## config.mk

```make
export PLATFORM = ihp-sg13g2
export DESIGN_NAME = clk_div_ctrl
export DESIGN_NICKNAME = d
export VERILOG_FILES = /design/src/rtl/clk_div_ctrl.sv
export SDC_FILE = /design/constraint.sdc
export NUM_CORES = 1
export LEC_CHECK = 0
export BUFFER_PORTS_ARGS = -buffer_cell sg13g2_buf_2
export CORE_UTILIZATION = 50
export DETAILED_ROUTE_END_ITERATION = 6
export GPL_TIMING_DRIVEN = 1
export PLACE_DENSITY = 0.79
export SLEW_MARGIN = 20
export SYNTH_ARGS = -nofsm -noshare
export SYNTH_HDL_FRONTEND = slang
export SYNTH_SLANG_ARGS = --single-unit
export TNS_END_PERCENT = 100
```

## constraint.sdc

```tcl
create_clock -name reference_clk -period 1 [get_ports reference_clk]
set_input_delay 0.15 -clock reference_clk [delete_from_list [all_inputs] [get_ports reference_clk]]
set_output_delay 0.15 -clock reference_clk [all_outputs]
set_load 0.03 [all_outputs]
```

## src/rtl/clk_div_ctrl.sv

```systemverilog
// Control FSM that safely retunes an external clock divider: drain, settle, load, resume.
// Optional DRAIN watchdog enabled by defining CLK_DIV_CTRL_DRAIN_TIMEOUT_EN.
module clk_div_ctrl #(
   parameter int unsigned SETTLE_CYCLES = 2,
   parameter logic [5:0]  DEFAULT_RATIO = 6'd1,
   parameter int unsigned DRAIN_TIMEOUT = 128
) (
   input  logic       reference_clk,
   input  logic       reset,
   input  logic       run,
   input  logic       req_valid,
   input  logic [5:0] req_ratio,
   output logic       req_ready,
   input  logic       div_output_clk,
   output logic       clk_divider_enable,
   output logic [5:0] division_ratio,
   output logic       done,
   output logic       err_ratio,
   output logic       timeout_err
);

   typedef enum logic [2:0] {
      S_OFF, S_RUN, S_DRAIN, S_SETTLE, S_LOAD, S_RESUME
   } state_e;

   if (SETTLE_CYCLES < 1 || SETTLE_CYCLES > 15 || DRAIN_TIMEOUT < 1) begin : g_param_check
      $error("clk_div_ctrl: SETTLE_CYCLES must be 1..15 and DRAIN_TIMEOUT >= 1");
   end

   state_e     state_q, state_d;
   logic [3:0] settle_cnt_q, settle_cnt_d;
   logic       pend_valid_q, pend_valid_d;
   logic [5:0] pend_ratio_q, pend_ratio_d;
   logic [5:0] ratio_q, ratio_d;
   logic       en_q, en_d;
   logic       ready_q, ready_d;
   logic       done_q, done_d;
   logic       err_q, err_d;

   logic accept, accept_legal, accept_zero;
   logic drain_to, drain_exit;

   assign accept       = req_valid && ready_q;
   assign accept_zero  = accept && (req_ratio == '0);
   assign accept_legal = accept && (req_ratio != '0);

`ifdef CLK_DIV_CTRL_DRAIN_TIMEOUT_EN
   localparam int unsigned DW = $clog2(DRAIN_TIMEOUT + 1);
   logic [DW-1:0] drain_cnt_q, drain_cnt_d;
   logic          timeout_q;

   assign drain_to = (state_q == S_DRAIN) && div_output_clk &&
                     (drain_cnt_q == DW'(DRAIN_TIMEOUT - 1));

   always_comb begin
      drain_cnt_d = '0;
      if (state_q == S_DRAIN) drain_cnt_d = drain_cnt_q + 1'b1;
   end

   always_ff @(posedge reference_clk or posedge reset) begin
      if (reset) begin
         drain_cnt_q <= '0;
         timeout_q   <= 1'b0;
      end else begin
         drain_cnt_q <= drain_cnt_d;
         timeout_q   <= drain_to;
      end
   end

   assign timeout_err = timeout_q;
`else
   assign drain_to    = 1'b0;
   assign timeout_err = 1'b0;
`endif

   assign drain_exit = (state_q == S_DRAIN) && (!div_output_clk || drain_to);

   always_ff @(posedge reference_clk or posedge reset) begin
      if (reset) begin
         state_q      <= S_OFF;
         settle_cnt_q <= '0;
         pend_valid_q <= 1'b0;
         pend_ratio_q <= '0;
         ratio_q      <= DEFAULT_RATIO;
         en_q         <= 1'b0;
         ready_q      <= 1'b0;
         done_q       <= 1'b0;
         err_q        <= 1'b0;
      end else begin
         state_q      <= state_d;
         settle_cnt_q <= settle_cnt_d;
         pend_valid_q <= pend_valid_d;
         pend_ratio_q <= pend_ratio_d;
         ratio_q      <= ratio_d;
         en_q         <= en_d;
         ready_q      <= ready_d;
         done_q       <= done_d;
         err_q        <= err_d;
      end
   end

   // A zero-ratio request is consumed but suppresses every other transition that cycle.
   always_comb begin
      state_d      = state_q;
      settle_cnt_d = '0;
      pend_valid_d = pend_valid_q;
      pend_ratio_d = pend_ratio_q;
      case (state_q)
         S_OFF: begin
            if (!accept && run) state_d = S_RESUME;
         end
         S_RUN: begin
            if (accept_legal) begin
               pend_valid_d = 1'b1;
               pend_ratio_d = req_ratio;
               state_d      = S_DRAIN;
            end else if (!accept && !run) begin
               state_d = S_DRAIN;
            end
         end
         S_DRAIN: begin
            if (drain_exit) state_d = S_SETTLE;
         end
         S_SETTLE: begin
            if (settle_cnt_q == 4'(SETTLE_CYCLES - 1)) state_d = S_LOAD;
            else settle_cnt_d = settle_cnt_q + 4'd1;
         end
         S_LOAD: begin
            pend_valid_d = 1'b0;
            pend_ratio_d = '0;
            state_d      = run ? S_RESUME : S_OFF;
         end
         S_RESUME: state_d = S_RUN;
         default:  state_d = S_OFF;
      endcase
   end

   // Outputs are registered from the upcoming state so they align with it.
   always_comb begin
      en_d    = (state_d == S_RUN) || (state_d == S_DRAIN);
      ready_d = (state_d == S_OFF) || (state_d == S_RUN);
      ratio_d = ratio_q;
      done_d  = 1'b0;
      err_d   = accept_zero;
      if (state_q == S_OFF && accept_legal) begin
         ratio_d = req_ratio;
         done_d  = 1'b1;
      end else if (state_q == S_LOAD && pend_valid_q) begin
         ratio_d = pend_ratio_q;
         done_d  = 1'b1;
      end
   end

   assign req_ready          = ready_q;
   assign clk_divider_enable = en_q;
   assign division_ratio     = ratio_q;
   assign done               = done_q;
   assign err_ratio          = err_q;

endmodule

```

# Word level (Yosys, flattened, before mapping)
# Cells that the tools add are included.
word_totals:
  output_inout_bits: 11
  ff_bits: 24
  in_bits: 11
  elab_cells: 56
op_classes:
  reduce_logical: 20
  mux: 17
  n_eq_ne: 9
  addsub: 1
op_table:
  columns: ["cell", "count"]
  rows:
  - ["3-bit two-way mux", 6]
  - ["6-bit two-way mux", 3]
  - ["3-bit case mux with 6 select lines", 1]
  - ["6-bit case mux with 2 select lines", 1]
  - ["3-bit by 2-bit == test with 1-bit output, second input constant", 3]
  - ["1-bit logical AND", 8]
  - ["4-bit two-way mux", 2]
  - ["3-bit by 1-bit == test with 1-bit output, second input constant", 2]
  - ["3-bit == test, second input constant", 2]
  - ["3-bit logical NOT", 2]
  - ["6-bit logical NOT", 1]
  - ["6-bit nonzero test", 1]
  - ["4-bit by 1-bit adder with 4-bit output, second input constant", 1]
  - ["4-bit by 1-bit == test with 1-bit output, second input constant", 1]
  - ["2-bit nonzero test", 2]
  - ["1-bit logical NOT", 3]
  - ["1-bit two-way mux", 3]
  - ["1-bit logical OR", 2]
  - ["2-bit inequality test, second input constant", 1]
  - ["1-bit case mux with 2 select lines", 1]
  - ["2-bit AND reduction", 1]

# Longest topological paths before layout
# Gate-level depths: netlist of run 1.
logic_depth:
  depth_word: 8
  ltp_mapped: 7

# Worst setup path before layout of run 1
# No wires, ideal clock.
synth_path:
  path_kind: "reg2reg"
  start: "reg ready_q, in the netlist req_ready"
  end: "reg ratio_q[1], in the netlist division_ratio[1]"
  stages_incl_launch_ff: 8
  period_less_slack_ns: 1.045
  t_required_ns: 0.878
  t_arrival_ns: 0.923
  setup_ns: 0.122
  setup_slack_ns: -0.045
  cell_sequence: "dfrbpq_1 -> nand3b_1 -> nor3_2 -> and2_1 -> buf_4 -> or2_1 -> buf_4 -> o21ai_1"
synth_between:
  elab_chain_len: 4
synth_lines:
  columns: ["item", "line_no", "rtl"]
  rows:
  - ["start: declaration", "36", "logic ready_q, ready_d;"]
  - ["start signal: assignment", "96", "ready_q <= ready_d;"]
  - ["1-bit logical AND *", "43", "assign accept = req_valid && ready_q;"]
  - ["1-bit logical AND *", "45", "assign accept_legal = accept && (req_ratio != '0);"]
  - ["1-bit logical AND *", "145", "if (state_q == S_OFF && accept_legal) begin"]
  - ["6-bit two-way mux / 2-bit nonzero test (equally long branches)", null, null]
  - ["end signal: assignment", "94", "ratio_q <= ratio_d;"]
  - ["end: declaration", "34", "logic [5:0] ratio_q, ratio_d;"]
# Every way passes the cells marked *; elsewhere a longest branch is shown, timed or not.
# A chain may end at the register's enable or synchronous reset.

# Worst setup path after layout of run 1
layout_path:
  start: "reg state_q[2]"
  end: "reg en_q, in the netlist clk_divider_enable"
layout_between:
  elab_chain_len: 6
layout_lines:
  columns: ["item", "line_no", "rtl"]
  rows:
  - ["start: declaration", "30", "state_e state_q, state_d;"]
  - ["start signal: assignment", "90", "state_q <= state_d;"]
  - ["3-bit by 2-bit == test with 1-bit output", "76, 108", null]
  - ["1-bit logical AND", "76", "assign drain_exit = (state_q == S_DRAIN) && (!div_output_clk || drain_to);"]
  - ["3-bit two-way mux", "122", "if (drain_exit) state_d = S_SETTLE;"]
  - ["3-bit case mux with 6 select lines *", "108", "case (state_q)"]
  - ["3-bit by 1-bit == test with 1-bit output / 3-bit by 2-bit == test with 1-bit output (equally long branches)", "140", "en_d = (state_d == S_RUN) || (state_d == S_DRAIN);"]
  - ["1-bit logical OR *", "140", null]
  - ["via en_d", "35", "logic en_q, en_d;"]
  - ["end signal: assignment", "95", "en_q <= en_d;"]
  - ["end: declaration", "35", null]
# Mark *: on every way through the listed nets, which the timed path passes. The rest lies on a longest branch.

==> summary.md, run 1 <==
| Metric | Value |
|---|---|
| Setup TNS | -35.3 ps |
| H-tree levels | 2 |
| First-pass GRT wire length | 5390 µm |
| Metal3 wire len | 1470 µm |
| Post-route cell area | 2510 µm² |
| Ys Warns | 1 |
| Ratio of cells with drive above 1 in the final layout | 0.265 |
| Clk_skew | 9.23 ps |
| TAP cells | 0 |
| Count leader, synth | dfrbpq_1 |
| Post-synthesis mux area share | 0.00882 |
| Leading area contributor after synthesis | dfrbpq_1 |
| Clock net sink count | 24 |
| CP Buf/Inv Count | 1 |
| FILL cells | 191 |
| Req. time, crit path | 1090 ps |
| Die Y | 99.2 µm |
| Synth unique cells | 29 |
| Area share of the largest cell type after synthesis | 0.571 |
| I/O Pins | 22 |
| P_int | 2.40 mW |
| All-Layer GR Usage | 0.0511 |
| Final setup margin | -24.2 ps |
| R2R cell count | 6 |
| Pre-CTS setup slack | -61.1 ps |
| Grt total ovfl | 0 |
| Metal4 WL | 240 µm |
| WP data arrival | 1120 ps |
| Slew margin rel. | 0.908 |
| P_sw | 0.948 mW |
| XOR/XNOR Fraction of Synth Area | 0.0212 |
| Number of vias per cell | 5.80 |
| Via count | 986 |
| Detailed Route Iter0 Violations | 82 |
| Antenna viol nets, final | 0 |
| Critical hold path startpoint | req_ratio[5] |
| Syn avg cell area | 17.4 µm² |
| Placer congestion estimate | 0.470 |
| Post-synthesis cell area | 2060 µm² |
| Synth area leaders | dfrbpq_1 (57%), o21ai_1 (7.1%), inv_1 (4.5%), nand3_1 (4.0%), nand2_1 (3.2%) |
| CP startpoint | state_q[2] |
| P_leak | 98.7 nW |
| Starting Density | 0.533 |
| Diode count | 0 |
| Combinational power share | 0.326 |
| Core Region | 3860 µm² |
| Simple-gate share of the synthesized area | 0.206 |
| Pins over their fanout limit | 0 |
| Flop pwr share | 0.573 |
| Net Sw Frac | 0.283 |
| R2r setup slk | -20 ps |
| CP top delay family | simple AND/OR/NAND/NOR gates |
| Failing checks | negative setup slack |
| Finished Layout Cells | 170 |
| Final Critical Period | 1020 ps |
| Final Max Tran Viols | 0 |
| Post-Place Cells | 151 |
| Largest net degree at the start of global routing | 9 |
| Hold-fix buffer count after cts | 0 |
| Total CTS buffers | 5 |
| First-pass DRT Iterations | 4 |
| Final WL | 3710 µm |
| Max cap viols | 0 |
| Worst path depth | 6 |
| DRC Markers | 0 |
| Worst vdd ir | 0.00736 V |
| Area after DPL | 2310 µm² |
| Startpoint Class | flop |
| Vias in the first global route | 907 |
| R2R Path End | clk_divider_enable |
| Min-Delay Endpoint | pend_ratio_q[5] |
| Highest routed layer | Metal4 |
| Commonest cells post-synth | dfrbpq_1 (24), inv_1 (17), o21ai_1 (16), nand2_1 (9), nand3_1 (9) |
| Clock network fraction of total power | 0.101 |
| CTS clk-pin slew, worst paths | 80 ps |
| Worst path max stage delay | 210 ps |
| Worst-Skew Late Latency | 200 ps |
| Final hold vios | 0 |
| Hold depth | 3 |
| Main combinational cell family by area after synthesis | simple AND/OR/NAND/NOR gates |
| Final setup violation count | 2 |
| HPWL reported at the end of detailed placement | 2780 µm |
| Avg WL per Cell | 21.8 µm |
| Slew @ Worst Pin | 230 ps |
| CP endpoint kind | flop |
| Reg2reg start | state_q[2] |
| Outcome | complete, but fails checks |
| Clock Tree Root | buf_2 |
| Hold slack | 149 ps |
| Die Width | 99.2 µm |
| Longest Clk Path Bufs | 2 |
| Worst Setup Path Type | flop to flop |
| Post-synthesis sequential area ratio | 0.571 |
| Antenna violations before repair | 0 |
| # rows | 16 |
| Syn Inst Count | 118 |
| Crit path cell chain | nand2b_2, nor2_2, nand4_1, buf_2, and4_1, mux2_1 |
| Fmax | 0.976 GHz |
| Metal2 WL | 2000 µm |
| CP max stage cell | dfrbpq_2 |
| Die area | 9830 µm² |
| RSZ-0062 raised after global routing | yes |
| Final worst-path cycle share | 1.02 |
| Power Density | 1330 nW/µm² |
| Post-Syn Nets | 129 |
| Area grow syn2layout | 22.2% |
| Compound-cell area share of the yosys netlist | 0.108 |
| Crit Path Max Fanout | 3 |
| HP Class | primary input to flop |
| Most used DFF post-synth | dfrbpq_1 |
| CTS tree | built |
| # port buffers | 20 |
| Register bit total from synthesis | 24 |
| Final nets | 180 |
==> logic make-up (layout without fill, tap and decap cells) <==
kind of cell | Yosys count | after routing
muxes | 1 | 1
buffers and inverters | 23 | 75
DFF | 24 | 24
and+or+nand+nor | 43 | 43
AOI/OAI and AO/OA | 23 | 23
other | 1 | 1
xor gates and xnor gates | 3 | 3
==> cells in the final DEF (no fill, tap or decap), drive strengths merged <==
| master | n |
|---|---|
| xor2 | 2 |
| or3 | 1 |
| inv | 17 |
| and3 | 1 |
| nor2b | 1 |
| nand3 | 9 |
| nand2 | 10 |
| mux2 | 1 |
| dfrbpq | 24 |
| and4 | 1 |
| nand4 | 2 |
| xnor2 | 1 |
| o21ai | 16 |
| and2 | 1 |
| a21o | 1 |
| nor2 | 6 |
| a22oi | 5 |
| nand3b | 3 |
| or2 | 3 |
| nor4 | 2 |
| a21oi | 1 |
| tielo | 1 |
| buf | 58 |
| nand2b | 1 |
| nor3 | 2 |
==> metrics by stage <==
step	utilization	total power [mW]
global route	0.651	3.52
global placement	0.597	2.84
floorplan	-	2.58
detailed placement	0.597	2.88
finish	0.651	3.35
CTS	0.618	3.21
==> final cells by class <==
cell class | instances | area [µm²] | share of cell area
Sequential cell | 24 | 1180 | 0.470
Multi-Input combinational cell | 70 | 728 | 0.289
Timing Repair Buffer | 50 | 439 | 0.175
Inverter | 17 | 92.5 | 0.0368
Clock buffer | 8 | 67.1 | 0.0267
Tie cell | 1 | 7.26 | 0.00289
==> routing by layer <==
layer	up-vias	GRT usage
Metal1	514	-
Metal2	435	0.139
Metal3	37	0.0732
Metal4	0	0
Metal5	-	0
==> flip-flops by register name (all words and copies together), names as in the netlist <==
signal	cells
pend_valid_q	1
settle_cnt_q	4
pend_ratio_q	6
done	1
state_q	3
err_ratio	1
clk_divider_enable	1
req_ready	1
division_ratio	6
==> tightest hold or removal path, cell delays in order <==
cell and delay (ps):
buf_2 70, inv_1 40, o21ai_1 60
==> power groups by stage <==
stage          logic, mW  clock network (mW)  registers [mW]
2_1_floorplan      0.520                   0            2.06
3_3_place_gp       0.909                   0            1.93
3_5_place_dp       0.943                   0            1.94
4_1_cts            0.953               0.347            1.91
5_1_grt             1.19               0.386            1.94
6_report            1.09               0.340            1.92
==> worst max path at each step <==
stage / end / slack (ps)
floorplan: division_ratio[1] / 20
global placement: clk_divider_enable / -30
detailed placement: pend_ratio_q[4] / -60
CTS: division_ratio[1] / 3
global route: division_ratio[0] / -50
finish: clk_divider_enable / -20
==> timing repair <==
action	in CTS	in global routing
gates cloned	0	0
pin swaps	1	10
setup endpoints to repair	7	16
setup buffers	2	10
endpoints found under the hold margin	0	0
gates resized for setup	0	16
No activity file was read; power rests on OpenSTA's default activity.
==> run 2, diff against run 1 <==
--- a/config.mk
+++ b/config.mk
@@ -5,7 +5,8 @@
 export SDC_FILE = /design/constraint.sdc
 export NUM_CORES = 1
 export LEC_CHECK = 0
-export BUFFER_PORTS_ARGS = -buffer_cell sg13g2_buf_2
+export ABC_AREA = 1
+export BUFFER_PORTS_ARGS = -buffer_cell sg13g2_buf_4
 export CORE_UTILIZATION = 50
 export DETAILED_ROUTE_END_ITERATION = 6
 export GPL_TIMING_DRIVEN = 1
==> run 2 against run 1 <==
Effect of this change: the flow now finishes without violations; cell area rose by 3.5%; via count increased by 2.2%; register-to-register slack better by 100 ps; count of clock-buffer cells in the layout is 3 lower; sequential power about the same; clock power is 13% lower; critical path depth up 1; combinational power grew 9%; worst setup slack improved by 100 ps; final cell count is 7.1% higher; die area grew 1.2%.
==> summary.md, run 2 <==
| Metric | Value |
|---|---|
| HP Class | primary input to flop |
| Most used DFF post-synth | dfrbpq_1 |
| Pins over their fanout limit | 0 (unchanged) |
| Die Width | 99.7 µm (+0.60%) |
| Power Density | 1310 nW/µm² (-1.7%) |
| Final worst-path cycle share | 0.923 (-0.101) |
| Net Sw Frac | 0.293 (+0.00991) |
| Core Region | 3890 µm² (+0.75%) |
| P_int | 2.41 mW (+0.31%) |
| Clock Tree Root | buf_2 |
| CP most frequent cell | nand2_2 |
| Final setup violation count | 0 (-2) |
| RSZ-0062 raised after global routing | no |
| TAP cells | 0 (unchanged) |
| Avg WL per Cell | 20.2 µm (-7.2%) |
| Commonest non-fill, non-tap cell in the layout | inv_1 |
| Register bit total from synthesis | 24 (unchanged) |
| Ratio of cells with drive above 1 in the final layout | 0.291 (+0.0265) |
| HPWL reported at the end of detailed placement | 2840 µm (+2.4%) |
| CP top delay family | simple AND/OR/NAND/NOR gates |
| Final Max Tran Viols | 0 (unchanged) |
| Final hold vios | 0 (unchanged) |
| DRC Markers | 0 (unchanged) |
| Synth unique cells | 19 (-34%) |
| # port buffers | 20 (unchanged) |
| Finished Layout Cells | 182 (+7.1%) |
| Worst vdd ir | 0.0105 V (+42%) |
| CTS clk-pin slew, worst paths | 70 ps (about the same) |
| Total CTS buffers | 5 (unchanged) |
| First-pass GRT wire length | 5930 µm (+10%) |
| Ys Warns | 1 (unchanged) |
| Die area | 9950 µm² (+1.2%) |
| I/O Pins | 22 (unchanged) |
| Startpoint Class | flop |
| Post-synthesis cell area | 2100 µm² (+1.9%) |
| Diode count | 0 (unchanged) |
| Largest net degree at the start of global routing | 9 (unchanged) |
| P_leak | 95.1 nW (-3.7%) |
| CP endpoint kind | flop |
| Worst Setup Path Type | flop to flop |
| Clock net sink count | 24 (unchanged) |
| Longest Clk Path Bufs | 2 (unchanged) |
| Vias in the first global route | 1029 (+13%) |
| Leading cell types in the layout, fill and taps excluded | inv_1 (25), dfrbpq_1 (21), buf_4 (20) |
| Crit Path Max Fanout | 4 (+1) |
| H-tree levels | 2 (unchanged) |
| Final Critical Period | 923 ps (-101 ps) |
| Die Y | 99.7 µm (+0.60%) |
| Grt total ovfl | 0 (unchanged) |
| Area grow syn2layout | 24.2% |
| Clock network fraction of total power | 0.087 (-0.014) |
| Outcome | completed |
| Worst path max stage delay | 220 ps (about the same) |
| P_sw | 0.998 mW (+5.3%) |
| Starting Density | 0.539 (+0.00582) |
| Combinational power share | 0.348 (+0.022) |
| CP Buf/Inv Count | 1 (unchanged) |
| Placer congestion estimate | 0.455 (-3.1%) |
| Syn avg cell area | 15.0 µm² (-14%) |
| WP data arrival | 1020 ps (-100 ps) |
| Max cap viols | 0 (unchanged) |
| Syn Inst Count | 140 (+19%) |
| Total power | 3.41 mW (+1.7%) |
| Area share of the largest cell type after synthesis | 0.561 (-0.0104) |
| First-pass DRT Iterations | 4 (unchanged) |
| Via count | 1008 (+2.2%) |
| Flop pwr share | 0.566 (-0.007) |
| Leading area contributor after synthesis | dfrbpq_1 |
| Worst-Skew Late Latency | 200 ps (about the same) |
| Post-Place Cells | 172 (+14%) |
| Number of vias per cell | 5.54 (-4.5%) |
| Commonest cells post-synth | inv_1 (27), dfrbpq_1 (24), nand2_1 (20), nor2_1 (15), o21ai_1 (15) |
| Clk_skew | 4.14 ps (-5.09 ps) |
| Antenna violations before repair | 0 (unchanged) |
| Slew margin rel. | 0.922 (+0.0142) |
| Setup TNS | 0 ps (+35.3 ps) |
| Slew @ Worst Pin | 195 ps (-35.5 ps) |
| All-Layer GR Usage | 0.0566 (+0.00554) |
| Hold-fix buffer count after cts | 0 (unchanged) |
| Count leader, synth | inv_1 |
| Crit path cell chain | buf_2, nand3_1, a21oi_2, nand2_2, nor2b_2, nand2_2, nand2_2 |
| Hold slack | 158 ps (+9.27 ps) |
| Final WL | 3680 µm (-0.70%) |
| Post-Syn Nets | 151 (+17%) |
| # rows | 16 (unchanged) |
| Post-synthesis sequential area ratio | 0.561 (-0.0104) |
| Synth area leaders | dfrbpq_1 (56%), inv_1 (7.0%), nand2_1 (6.9%), o21ai_1 (6.5%), nor2_1 (5.2%) |
| Fmax | 1.08 GHz (+11%) |
| Final nets | 195 (+8.3%) |
| CTS tree | built |
| CP max stage cell | dfrbpq_2 |
| Detailed Route Iter0 Violations | 81 (-1.2%) |
| Req. time, crit path | 1090 ps (about the same) |
| Antenna viol nets, final | 0 (unchanged) |
-- run 2: changes by cell type after synthesis, sizes merged, moves of 3 or more --
cell	previous run	this run
nand2	10	24
nor2	6	19
inv	17	28
a21oi	1	10
a22oi	5	1
buf	6	2
nand3	9	6
nand3b	3	0
nor2b	1	4
or2	3	0
-- run 2: per-stage QoR --
stage,area [µm²],utilization,setup slack (ps)
3_3_place_gp,2470,0.634,27.0
2_1_floorplan,2100,-,39.0
6_report,2600,0.669,76.8
3_5_place_dp,2470,0.634,24.4
5_1_grt,2600,0.669,7.71
4_1_cts,2510,0.646,24.8
-- run 2: logic make-up after synthesis --
kind of cell / Yosys count / share of synthesized area
AND/OR/NAND/NOR: 57 / 0.225
buffers and inverters: 30 / 0.0840
AO/OA/AOI/OAI: 27 / 0.119
flip-flops: 24 / 0.561
XOR/XNOR: 1 / 0.00693
other: 1 / 0.00346
-- run 2: worst register-to-register path, stage by stage, from the launching register on --
cell,delay [ps]
dfrbpq_2,220
buf_2,100
nand3_1,160
a21oi_2,110
nand2_2,80
nor2b_2,70
nand2_2,50
nand2_2,30
-- run 2: path summary, 6_finish.rpt --
check / to / from / slack (ps) / cells after the start
min in group asynchronous: pend_ratio_q[0] / reset / 300 / 2
worst min-delay path: pend_ratio_q[3] / req_ratio[3] / 160 / 3
worst max register to register: clk_divider_enable / state_q[0] / 80 / 7
worst min register to register: pend_ratio_q[0] / pend_ratio_q[0] / 310 / 2
worst max-delay path: clk_divider_enable / state_q[0] / 80 / 7
max in group asynchronous: division_ratio[2] / reset / 470 / 3
-- run 2: area by class of cell --
| type | instances | area, µm² |
|---|---|---|
| sequential | 24 | 1180 |
| timing repair buffer | 39 | 435 |
| fill | 201 | 1290 |
| inverter | 28 | 158 |
| tie | 1 | 7.26 |
| multi-input combinational | 85 | 775 |
| clock buffer | 5 | 45.4 |
-- run 2: layer usage --
metal,up-vias,routed length [µm],share of wire,global-route usage
Metal1,539,-,-,-
Metal2,428,1970,0.53,0.142
Metal3,41,1500,0.41,0.0829
Metal4,0,219,0.059,0.0100
Metal5,-,0,0,0
-- run 2: power groups by stage --
| stage | registers, mW | clock network, mW | logic (mW) |
|---|---|---|---|
| final | 1.93 | 0.295 | 1.19 |
| after detailed placement | 1.94 | 0 | 1.09 |
| after global routing | 1.95 | 0.343 | 1.31 |
| after CTS | 1.92 | 0.306 | 1.10 |
| after global placement | 1.93 | 0 | 1.06 |
| after floorplan | 2.05 | 0 | 0.552 |
-- run 2: timing repair --
action / CTS / global route
setup buffers: 0 / 5
resized for setup: 0 / 17
endpoints found under the setup margin: 0 / 16
==> run 3, diff against run 2 <==
==> constraint.sdc (replaced) <==
create_clock -name reference_clk -period 1 [get_ports reference_clk]
set_input_delay 0.05 -clock reference_clk [delete_from_list [all_inputs] [get_ports reference_clk]]
set_output_delay 0.05 -clock reference_clk [all_outputs]
set_load 0.05 [all_outputs]
==> run 3 against run 2 <==
Effect of this change: highest routed layer unchanged; count of clock-buffer cells in the layout increased by 3; wire length decreased by 2.5%; flip-flop and latch count unchanged; register-to-register slack about the same; worst setup slack got worse by 0.55 ps; critical endpoint is now division_ratio[0].
==> summary.md, run 3 (synthesis gave the netlist of run 2 again) <==
| Metric | Value |
|---|---|
| Outcome | completed |
| Core Region | 3890 µm² (unchanged) |
| Detailed Route Iter0 Violations | 101 (+25%) |
| All-Layer GR Usage | 0.0546 (-0.00195) |
| Slew @ Worst Pin | 219 ps (+23.8 ps) |
| Flop pwr share | 0.545 (-0.021) |
| Final setup violation count | 0 (unchanged) |
| Worst-Skew Late Latency | 200 ps (about the same) |
| CTS tree | built |
| Power Density | 1370 nW/µm² (+4.6%) |
| Area grow syn2layout | 23.5% |
| Number of vias per cell | 5.67 (+2.4%) |
| P_leak | 96.6 nW (+1.6%) |
| First-pass DRT Iterations | 4 (unchanged) |
| Final Critical Period | 924 ps (+0.554 ps) |
| Longest Clk Path Bufs | 2 (unchanged) |
| First-pass GRT wire length | 5740 µm (-3.3%) |
| HP Class | primary input to flop |
| Pins over their fanout limit | 0 (unchanged) |
| Startpoint Class | flop |
| Critical hold path startpoint | req_ratio[5] |
| HPWL reported at the end of detailed placement | 2790 µm (-1.8%) |
| Total CTS buffers | 5 (unchanged) |
| Max cap viols | 0 (unchanged) |
| Worst Setup Path Type | flop to flop |
| Area after DPL | 2440 µm² (-1.1%) |
| Diode count | 0 (unchanged) |
| Worst vdd ir | 0.0106 V (+1.4%) |
| Post-route cell area | 2590 µm² (-0.56%) |
| Largest net degree at the start of global routing | 9 (unchanged) |
| Final nets | 190 (-2.6%) |
| R2R cell count | 7 (unchanged) |
| WP data arrival | 1000 ps (-20 ps) |
| Min-Delay Endpoint | pend_ratio_q[5] |
| P_int | 2.44 mW (+1.1%) |
| Ratio of cells with drive above 1 in the final layout | 0.283 (-0.00788) |
| Fmax | 1.08 GHz (about the same) |
| Crit Path Max Fanout | 7 (+3) |
| Clock Tree Root | buf_2 |
| Final WL | 3590 µm (-2.5%) |
| Clock network fraction of total power | 0.094 (+0.007) |
| Die area | 9950 µm² (unchanged) |
| P_sw | 1.11 mW (+11%) |
| CTS clk-pin slew, worst paths | 70 ps (about the same) |
| Reg2reg start | state_q[1] |
| Die Width | 99.7 µm (unchanged) |
| Die Y | 99.7 µm (unchanged) |
| Slew margin rel. | 0.913 (-0.00950) |
| Avg WL per Cell | 20.0 µm (-1.4%) |
| R2r setup slk | 80 ps (about the same) |
| Final Max Tran Viols | 0 (unchanged) |
| Combinational power share | 0.361 (+0.013) |
| Antenna violations before repair | 0 (unchanged) |
| Req. time, crit path | 1070 ps (-20 ps) |
| H-tree levels | 2 (unchanged) |
| Antenna viol nets, final | 0 (unchanged) |
| Final worst-path cycle share | 0.924 (about the same) |
| I/O Pins | 22 (unchanged) |
| Placer congestion estimate | 0.455 (about the same) |
| Clock net sink count | 24 (unchanged) |
| Via count | 1021 (+1.3%) |
| Leading cell types in the layout, fill and taps excluded | inv_1 (25), dfrbpq_1 (20), buf_4 (20) |
| Setup TNS | 0 ps (unchanged) |
| RSZ-0062 raised after global routing | no |
| Final hold vios | 0 (unchanged) |
| Hold depth | 3 (unchanged) |
| # port buffers | 20 (unchanged) |
| # rows | 16 (unchanged) |
| Clk_skew | 5.93 ps (+1.79 ps) |
| Vias in the first global route | 1022 (-0.68%) |
| TAP cells | 0 (unchanged) |
| Net Sw Frac | 0.313 (+0.0203) |
| Commonest non-fill, non-tap cell in the layout | inv_1 |
| Grt total ovfl | 0 (unchanged) |
| DRC Markers | 0 (unchanged) |
| R2R Path End | division_ratio[0] |
| CP endpoint kind | flop |
| Starting Density | 0.539 (unchanged) |
## run 3: cell type report
| cell class | count | area [µm²] |
|---|---|---|
| fillers | 195 | 1300 |
| flip-flops and latches | 24 | 1180 |
| multi-input cells | 85 | 766 |
| repair buffers | 34 | 406 |
| inverters | 28 | 158 |
| clock buffers | 8 | 67.1 |
| tie cells | 1 | 7.26 |
## run 3: worst max-delay path: stages, from the launching register on
cell and delay [ps]:
dfrbpq_2 220, buf_1 80, nor2_1 60, nor2b_2 130, nand2_2 130, o21ai_1 70, o21ai_1 70, o21ai_1 50
## run 3: worst max-delay path by stage
stage / startpoint / slack [ps] / depth (start not counted) / end
after detailed placement: req_ready / 9 / 8 / division_ratio[2]
after floorplan: req_ready / 40 / 7 / division_ratio[0]
after global routing: req_ready / 7 / 8 / division_ratio[5]
final: state_q[1] / 80 / 7 / division_ratio[0]
after global placement: req_ready / 60 / 7 / division_ratio[0]
after CTS: req_ready / 30 / 8 / division_ratio[2]
## run 3: stage by stage
stage / util / setup slack [ps] / hold slack (ps) / std cells / total power [mW]
after detailed placement: 0.627 / 9.05 / 237 / 168 / 3.14
after global routing: 0.665 / 7.15 / 22.3 / 180 / 3.74
after floorplan: - / 44.2 / 161 / 140 / 2.73
after CTS: 0.646 / 26.0 / 14.9 / 176 / 3.48
after global placement: 0.627 / 58.0 / 234 / 168 / 3.10
final: 0.665 / 76.3 / 46.9 / 180 / 3.55
## run 3: power groups by stage
stage	clock [mW]	combinational (mW)	sequential [mW]
6_report	0.334	1.28	1.93
5_1_grt	0.382	1.40	1.96
2_1_floorplan	0	0.569	2.16
4_1_cts	0.348	1.22	1.91
3_3_place_gp	0	1.17	1.93
3_5_place_dp	0	1.20	1.94
## run 3: repair_timing
action,in CTS,in global routing
setup buffers,0,3
gates resized for setup,1,13
endpoints found under the setup margin,2,14
pin swaps,0,1
hold endpoints to repair,0,1
hold buffers,0,1
## run 3: routing by layer
layer | global-route usage | wire (µm)
Metal4 | 0 | 188
Metal5 | 0 | 0
Metal2 | 0.144 | 1880
Metal3 | 0.0821 | 1520
